===== src/rtl/traffic_light_controller.sv =====
// -----------------------------------------------------------------------------
// traffic_light_controller
//
// Purpose:
//   Three-phase traffic light sequencer (GREEN -> YELLOW -> RED -> GREEN)
//   with fixed phase durations and an optional pedestrian request that can
//   shorten green once a minimum green time has elapsed.
//
// Configuration macro:
//   PED_REQUEST_EN  - when defined, compiles in the pedestrian request latch
//                     and green shortening. When undefined, ped_req is
//                     ignored and ped_pending is held at 0.
//
// Parameters:
//   GREEN_CYCLES   green duration in clk cycles (1..65535)
//   YELLOW_CYCLES  yellow duration in clk cycles (1..65535)
//   RED_CYCLES     red duration in clk cycles (1..65535)
//   MIN_GREEN      green cycles required before a request may end green
//                  (1..GREEN_CYCLES)
//
// Ports:
//   clk           in   clock, rising-edge active
//   reset_n       in   asynchronous active-low reset (forces RED)
//   ped_req       in   pedestrian request, level or pulse
//   light         out  registered light code: 00 green, 01 yellow, 10 red
//   light_change  out  registered pulse in the first cycle of a new light
//   walk          out  registered, high while light is red
//   ped_pending   out  registered, high while a request waits to be served
// -----------------------------------------------------------------------------
module traffic_light_controller #(
  parameter int unsigned GREEN_CYCLES  = 8,
  parameter int unsigned YELLOW_CYCLES = 3,
  parameter int unsigned RED_CYCLES    = 6,
  parameter int unsigned MIN_GREEN     = 2
) (
  input  logic       clk,
  input  logic       reset_n,
  input  logic       ped_req,
  output logic [1:0] light,
  output logic       light_change,
  output logic       walk,
  output logic       ped_pending
);

  typedef enum logic [1:0] {
    GREEN  = 2'b00,
    YELLOW = 2'b01,
    RED    = 2'b10
  } state_t;

  localparam logic [15:0] GREEN_LOAD  = 16'(GREEN_CYCLES - 1);
  localparam logic [15:0] YELLOW_LOAD = 16'(YELLOW_CYCLES - 1);
  localparam logic [15:0] RED_LOAD    = 16'(RED_CYCLES - 1);
  // In green cycle k the counter reads GREEN_CYCLES-k, so "at least
  // MIN_GREEN cycles elapsed" is the same as the counter being at or
  // below GREEN_CYCLES-MIN_GREEN.
  localparam logic [15:0] SHORT_LIMIT = 16'(GREEN_CYCLES - MIN_GREEN);

  state_t      state_q, state_d;
  logic [15:0] cnt_q, cnt_d;
  logic [1:0]  light_q, light_d;
  logic        light_change_q, light_change_d;
  logic        walk_q, walk_d;
  logic        ped_pending_q, ped_pending_d;
  logic        ped_short;

`ifdef PED_REQUEST_EN
  // A request sampled on this edge counts as well as one already latched,
  // so a request arriving after the minimum green ends green immediately.
  assign ped_short = (state_q == GREEN) && (ped_pending_q || ped_req) &&
                     (cnt_q <= SHORT_LIMIT);
`else
  logic unused_ped_req;
  assign unused_ped_req = ped_req;
  assign ped_short      = 1'b0;
`endif

  // Phase sequencing: the counter holds (duration-1) on entry and the phase
  // is left on the edge after it reaches 0, or early on pedestrian shortening.
  always_comb begin
    state_d = state_q;
    cnt_d   = cnt_q - 16'd1;
    case (state_q)
      GREEN: begin
        if (cnt_q == 16'd0 || ped_short) begin
          state_d = YELLOW;
          cnt_d   = YELLOW_LOAD;
        end
      end
      YELLOW: begin
        if (cnt_q == 16'd0) begin
          state_d = RED;
          cnt_d   = RED_LOAD;
        end
      end
      RED: begin
        if (cnt_q == 16'd0) begin
          state_d = GREEN;
          cnt_d   = GREEN_LOAD;
        end
      end
      default: begin
        state_d = RED;
        cnt_d   = RED_LOAD;
      end
    endcase
  end

  // Request latch: entering RED serves the request and wins over a new one.
  always_comb begin
    ped_pending_d = 1'b0;
`ifdef PED_REQUEST_EN
    ped_pending_d = ped_pending_q;
    if (state_q != RED && state_d == RED) begin
      ped_pending_d = 1'b0;
    end else if (state_q != RED && ped_req) begin
      ped_pending_d = 1'b1;
    end
`endif
  end

  // Outputs are derived from the next state so they register in step with it.
  always_comb begin
    light_d        = state_d;
    walk_d         = (state_d == RED);
    light_change_d = (state_d != state_q);
  end

  always_ff @(posedge clk or negedge reset_n) begin
    if (!reset_n) begin
      state_q        <= RED;
      cnt_q          <= RED_LOAD;
      light_q        <= 2'b10;
      light_change_q <= 1'b0;
      walk_q         <= 1'b1;
      ped_pending_q  <= 1'b0;
    end else begin
      state_q        <= state_d;
      cnt_q          <= cnt_d;
      light_q        <= light_d;
      light_change_q <= light_change_d;
      walk_q         <= walk_d;
      ped_pending_q  <= ped_pending_d;
    end
  end

  assign light        = light_q;
  assign light_change = light_change_q;
  assign walk         = walk_q;
  assign ped_pending  = ped_pending_q;

endmodule


===== config.mk =====
export PLATFORM = ihp-sg13g2
export DESIGN_NAME = traffic_light_controller
export DESIGN_NICKNAME = d
export VERILOG_FILES = /design/src/rtl/traffic_light_controller.sv
export SDC_FILE = /design/constraint.sdc
export NUM_CORES = 1
export LEC_CHECK = 0
export ABC_AREA = 0
export BUFFER_PORTS_ARGS = -buffer_cell sg13g2_buf_2
export CAP_MARGIN = 20
export CORE_MARGIN = 22
export CORE_UTILIZATION = 40
export DETAILED_ROUTE_END_ITERATION = 16
export GPL_TIMING_DRIVEN = 0
export SLEW_MARGIN = 10
export SYNTH_ARGS = -nofsm -noshare
export SYNTH_HDL_FRONTEND = slang
export SYNTH_SLANG_ARGS = --single-unit

===== constraint.sdc =====
create_clock -name clk -period 1.46 [get_ports clk]
set_input_delay 0.073 -clock clk [delete_from_list [all_inputs] [get_ports clk]]
set_output_delay 0.073 -clock clk [all_outputs]
set_load 0.01 [all_outputs]

==> run metrics, run 1 <==
CP max FO=8; Synth warnings=1; Initial Util=0.409; commonest non-fill, non-tap cell in the layout=dfrbpq_1; P per Cell Area=464 nW/um2; mux share of post-synthesis cell area=0.0107; crit-path max cell delay=0.23 ns; routed wire length=2590 um; number of global-route vias before repair=737; Antenna diodes=0; Worst Max-Slew Pin Slew=0.314 ns; DR iter-0 viols=35; Stages on worst setup path=9; Std-Cell Core Area=4160 um2; max-fanout violation count=0; final hold vios=0; mean area per synthesized cell=18.1 um2; FF+latch count, synth=19; Fmax=0.727 GHz; Clk Latency, worst-skew pair=0.19 ns; root buffer cell=buf_2; die height=109 um; sequential fraction of the synthesis area=0.547; Worst IR Drop VDD=2760 uV; largest net degree at the start of global routing=9; DR vias=707; Clock Sinks=19; vias per inst=6.15; Setup crit start=cnt_q[9]$_DFF_PN0_; worst path required time=1.53 ns; Mapped Cells=94; post-route ant nets=0; Multi-input gate area=679 um2; post-synthesis compound-gate area fraction=0.110; CP Buf/Inv Count=5; wire per inst=22.5 um; die area=11,900 um2; Layout area overhead=11.3%; Lkg Pwr=151 nW; CP most frequent cell=buf_1; Seq. cell area=940 um2; post-synthesis xor/xnor area fraction=0.0341; CTS tree=done; Final min period=1.38 ns; gpl congestion=0.478; critical path, cell by cell=or4_1, or4_1, buf_4, buf_4, o21ai_1, buf_1, buf_1, buf_1, a21oi_1; Num CTS Buffers=5; DP HPWL=1840 um; Post-Route Utilization=0.455; max_slew headroom=0.875; remaining global-route overflow=0; Cell variety after synth=24; cell family with most CP delay=buffers and inverters; crit start category=flop; most frequent cells in the layout=dfrbpq_1 (14), buf_1 (11), o21ai_1 (10), buf_2 (10), a21oi_1 (9); Mapped Area=1700 um2; largest family of logic cells by synthesized area=simple AND/OR/NAND/NOR gates; Final Max Slew Viols=0; status=finished clean; number of antenna violations at the first check in global routing=0; first-pass GRT wire length=4290 um; Tcrit/Tclk final=0.943; Clock Pin Slew Worst Setup and Hold Paths=0.06 ns; DRC=0; Placed Area=1780 um2; hold buffer count at cts=0; tap cell count=0; layout cell share with drive strength beyond 1=0.174; clk buf depth=2; Synth Net Count=97; area share of and/or/nand/nor cells after synthesis=0.244; maximum level of the CTS H-tree=2; Die W=109 um; FF-to-FF path depth=9; Hold Path Class=in -> async; reg2reg setup slack=0.08 ns; Final setup viols=0; nets@finish=119; cell area after layout=1890 um2; worst reg2reg path startpoint=cnt_q[9]$_DFF_PN0_; crit path max-delay cell type=or4_1; First-pass DRT Iterations=4; crit path DAT=1.44 ns; I/O pins=8; crit end category=flop; Clock Skews=0.0116 ns; max cap viols=0; Core Rows=17; fillcell total=244; I/O Buffers=5; CP Class=reg -> reg; Total Routing Usage GR=0.0327
==> Yosys cell counts (all sizes together) <==
library cell	count	area (um2)
nor2b	1	9.07
a21oi	9	81.6
tielo	1	7.26
mux2	1	18.1
nand2	4	29.0
nand2b	5	45.4
nor2	7	50.8
o21ai	10	90.7
inv	2	10.9
xor2	2	29.0
or4	5	72.6
or3	4	50.8
nand3	1	9.07
a221oi	1	14.5
or2	5	45.4
dfrbpq	19	931
nor3	2	18.1
nand3b	4	50.8
and3	1	12.7
nor4	2	21.8
xnor2	2	29.0
buf	6	74.4
==> flip-flops by register name, summed over array words and instances, names as in the netlist <==
signal / flops
light: 2
cnt_q: 16
light_change: 1
==> path summary, 6_finish.rpt <==
check                                           end
max in group asynchronous       cnt_q[12]$_DFF_PN0_
worst min register to register  cnt_q[15]$_DFF_PN0_
min in group clk                cnt_q[15]$_DFF_PN0_
worst max-delay path             cnt_q[7]$_DFF_PN0_
worst min-delay path             light[1]$_DFF_PN1_
worst max register to register   cnt_q[7]$_DFF_PN0_
==> where the power goes <==
group | internal [mW] | switching (mW)
combinational | 0.00229 | 0.00826
clock | 0.0702 | 0.111
sequential | 0.688 | 0
total | 0.760 | 0.119
==> worst register-to-register path, stage delays in order (launching register included) <==
cell and delay, ns:
dfrbpq_1 0.20, or4_1 0.23, or4_1 0.17, buf_4 0.08
buf_4 0.09, o21ai_1 0.18, buf_1 0.12, buf_1 0.06
buf_1 0.08, a21oi_1 0.04
==> through the flow <==
step	setup TNS, ns	worst slack, ns	power, mW	std cells	hold slack, ns
2_1_floorplan	0	0.331	0.700	94	0.170
3_5_place_dp	-1.35	-0.179	0.710	104	0.269
5_1_grt	-0.0241	-0.0129	0.906	115	0.207
3_3_place_gp	0	0.171	0.707	99	0.267
6_report	0	0.0836	0.880	115	0.217
4_1_cts	0	0.0408	0.883	113	0.220
==> cell type report <==
cell class / count / share of cell area
plain buffers: 6 / 0.0393
clock buffers: 5 / 0.0239
clock inverters: 1 / 0.00287
inverters: 2 / 0.00575
multi-input cells: 66 / 0.358
flip-flops and latches: 19 / 0.496
tie cells: 1 / 0.00383
repair buffers: 15 / 0.0699
==> cells by family (layout without fill, tap and decap cells) <==
logic type,count (synthesis),after routing
simple gates,41,41
flops,19,19
compound gates,20,20
xor+xnor,4,4
other cells,1,1
mux,1,1
buf+inv,8,29
==> timing repair <==
action	4_1_cts	5_1_grt
setup endpoints to repair	8	10
gates cloned	0	0
setup buffers	3	2
hold endpoints to repair	0	0
pin swaps	1	3
gates resized for setup	3	6
==> metal layers <==
| metal | share of wire | track usage | routed length (um) | vias to the layer above |
|---|---|---|---|---|
| Metal1 | - | - | - | 384 |
| Metal2 | 0.55 | 0.0807 | 1410 | 319 |
| Metal3 | 0.45 | 0.0535 | 1160 | 4 |
| Metal4 | 0.0058 | 0 | 15 | 0 |
| Metal5 | 0 | 0 | 0 | - |
Note: power is estimated with default switching activity, not from simulation.
==> run 2: changes to the inputs <==
--- a/config.mk
+++ b/config.mk
@@ -12,6 +12,7 @@
 export CORE_UTILIZATION = 40
 export DETAILED_ROUTE_END_ITERATION = 16
 export GPL_TIMING_DRIVEN = 0
+export PLACE_DENSITY = 0.69
 export SLEW_MARGIN = 10
 export SYNTH_ARGS = -nofsm -noshare
 export SYNTH_HDL_FRONTEND = slang
==> run 2 against run 1 <==
- non-clock buffer count decreased by 2
- setup slack improved by 0.030 ns
- die area is the same
- clock skew fell by 0.0078 ns
- register-to-register slack better by 0.03 ns
- final cell count decreased by 1.7%
- utilization down 0.44 points
- combinational power shrank 4%
- hold slack worse by 0.024 ns
- first-iteration DRC count is 20% lower
- flip-flop and latch count stayed put
- largest cell class unchanged
- via count shrank 2.1%
==> run metrics, run 2 (same netlist as run 1, synthesis figures left out) <==
clk buf depth=2; Core Rows=17; vias per inst=6.12; crit start category=flop; Total Routing Usage GR=0.0309; final hold vios=0; largest net degree at the start of global routing=9; max_slew headroom=0.867; Std-Cell Core Area=4160 um2; Metal4 Wirelength=31 um; Final setup viols=0; max cap viols=0; remaining global-route overflow=0; crit path DAT=1.42 ns; status=finished clean; P per Cell Area=466 nW/um2; root buffer cell=buf_2; DRC=0; tap cell count=0; Fmax=0.743 GHz; Clock Pin Slew Worst Setup and Hold Paths=0.06 ns; reg2reg setup slack=0.11 ns; Num CTS Buffers=5; DR vias=692; FF-to-FF path depth=9; CP Class=reg -> reg; fillcell total=252; Final Max Slew Viols=0; RSZ-0062 raised after global routing=false; first-pass GRT wire length=4050 um; Worst Max-Slew Pin Slew=0.334 ns; WL Metal2=1330 um; worst reg2reg path startpoint=cnt_q[1]$_DFF_PN0_; cell area after layout=1880 um2; Multi-input gate area=679 um2; Largest register FFs=16; Tot Pwr=0.875 mW; Lkg Pwr=151 nW; Final min period=1.35 ns; Cell Count, Final, Fillers Out=113; wire per inst=22.1 um; nets@finish=117; Clock Skews=0.00382 ns; CP max FO=8; routed wire length=2500 um; most frequent cells in the layout=dfrbpq_1 (16), o21ai_1 (10), buf_2 (10); Setup crit start=cnt_q[1]$_DFF_PN0_; Hold Path Class=in -> async; Post-Route Utilization=0.451; First-pass DRT Iterations=4; gpl congestion=0.478; die height=109 um; Seq. cell area=936 um2; Most flops, register=cnt_q; DR iter-0 viols=28; worst slack, placed=-0.185 ns; Clock Sinks=19; number of global-route vias before repair=682; Setup WS post-layout=0.114 ns; Die W=109 um; crit end category=flop; commonest non-fill, non-tap cell in the layout=dfrbpq_1; hold buffer count at cts=0; reg2reg end=cnt_q[12]$_DFF_PN0_; Clk Latency, worst-skew pair=0.19 ns; die area=11,900 um2; maximum level of the CTS H-tree=2; Worst IR Drop VDD=3030 uV; CTS tree=done; Layout area overhead=10.2%; Placed Area=1780 um2; layout cell share with drive strength beyond 1=0.159; max-fanout violation count=0; Inst Count DP=104; number of antenna violations at the first check in global routing=0; worst path required time=1.53 ns; post-route ant nets=0; DR WL Metal3=1140 um; DP HPWL=1830 um; Initial Util=0.409; Tcrit/Tclk final=0.922; Antenna diodes=0; I/O Buffers=5; I/O pins=8
[run 2: cell count changes in the layout (fill, tap and decap cells not counted), sizes merged]
| cell | change |
|---|---|
| buf | -2 |
[run 2: per-layer routing]
metal / up-vias / part of all wire / global-route usage
Metal1: 377 / - / -
Metal2: 307 / 0.53 / 0.0751
Metal3: 8 / 0.45 / 0.0515
Metal4: 0 / 0.012 / 0
Metal5: - / 0 / 0
[run 2: worst max-delay path by stage]
stage | to | depth (start not counted) | slack (ns)
after floorplan | cnt_q[14]$_DFF_PN0_ | 6 | 0.33
after global placement | cnt_q[4]$_DFF_PN0_ | 6 | 0.17
after detailed placement | cnt_q[4]$_DFF_PN0_ | 8 | -0.19
after CTS | cnt_q[4]$_DFF_PN0_ | 8 | 0.02
after global routing | cnt_q[4]$_DFF_PN0_ | 9 | 0.01
final | cnt_q[12]$_DFF_PN0_ | 9 | 0.11
[run 2: area by class of cell]
class	instances	area share
clock inverters	1	0.00290
clock buffers	5	0.0242
multi-input cells	66	0.362
plain buffers	6	0.0397
repair buffers	13	0.0629
tie cells	1	0.00387
inverters	2	0.00580
flip-flops and latches	19	0.499
[run 2: critical path, cell delays in order, from the launching register on]
cell and delay (ns):
dfrbpq_1 0.19, nand3b_1 0.11, buf_4 0.11, or4_1 0.20, buf_4 0.09, buf_4 0.09
o21ai_1 0.17, buf_8 0.12, buf_4 0.11, a21oi_1 0.04
[run 2: power by group]
part | switching [mW] | internal, mW | total [mW]
Sequential | 0 | 0.688 | 0.688
Clock | 0.107 | 0.0700 | 0.177
Combinational | 0.00792 | 0.00229 | 0.0102
Total | 0.114 | 0.760 | 0.875
[run 2: metrics by stage]
step / TNS, ns / hold slack, ns
after detailed placement: -1.40 / 0.269
after floorplan: 0 / 0.170
final: 0 / 0.193
after global routing: 0 / 0.184
after CTS: 0 / 0.197
after global placement: 0 / 0.267
[run 2: what timing repair did]
item / in CTS / in global routing
gates resized for setup: 3 / 4
endpoints found under the setup margin: 8 / 8
pin swaps: 1 / 2
setup buffers: 1 / 2
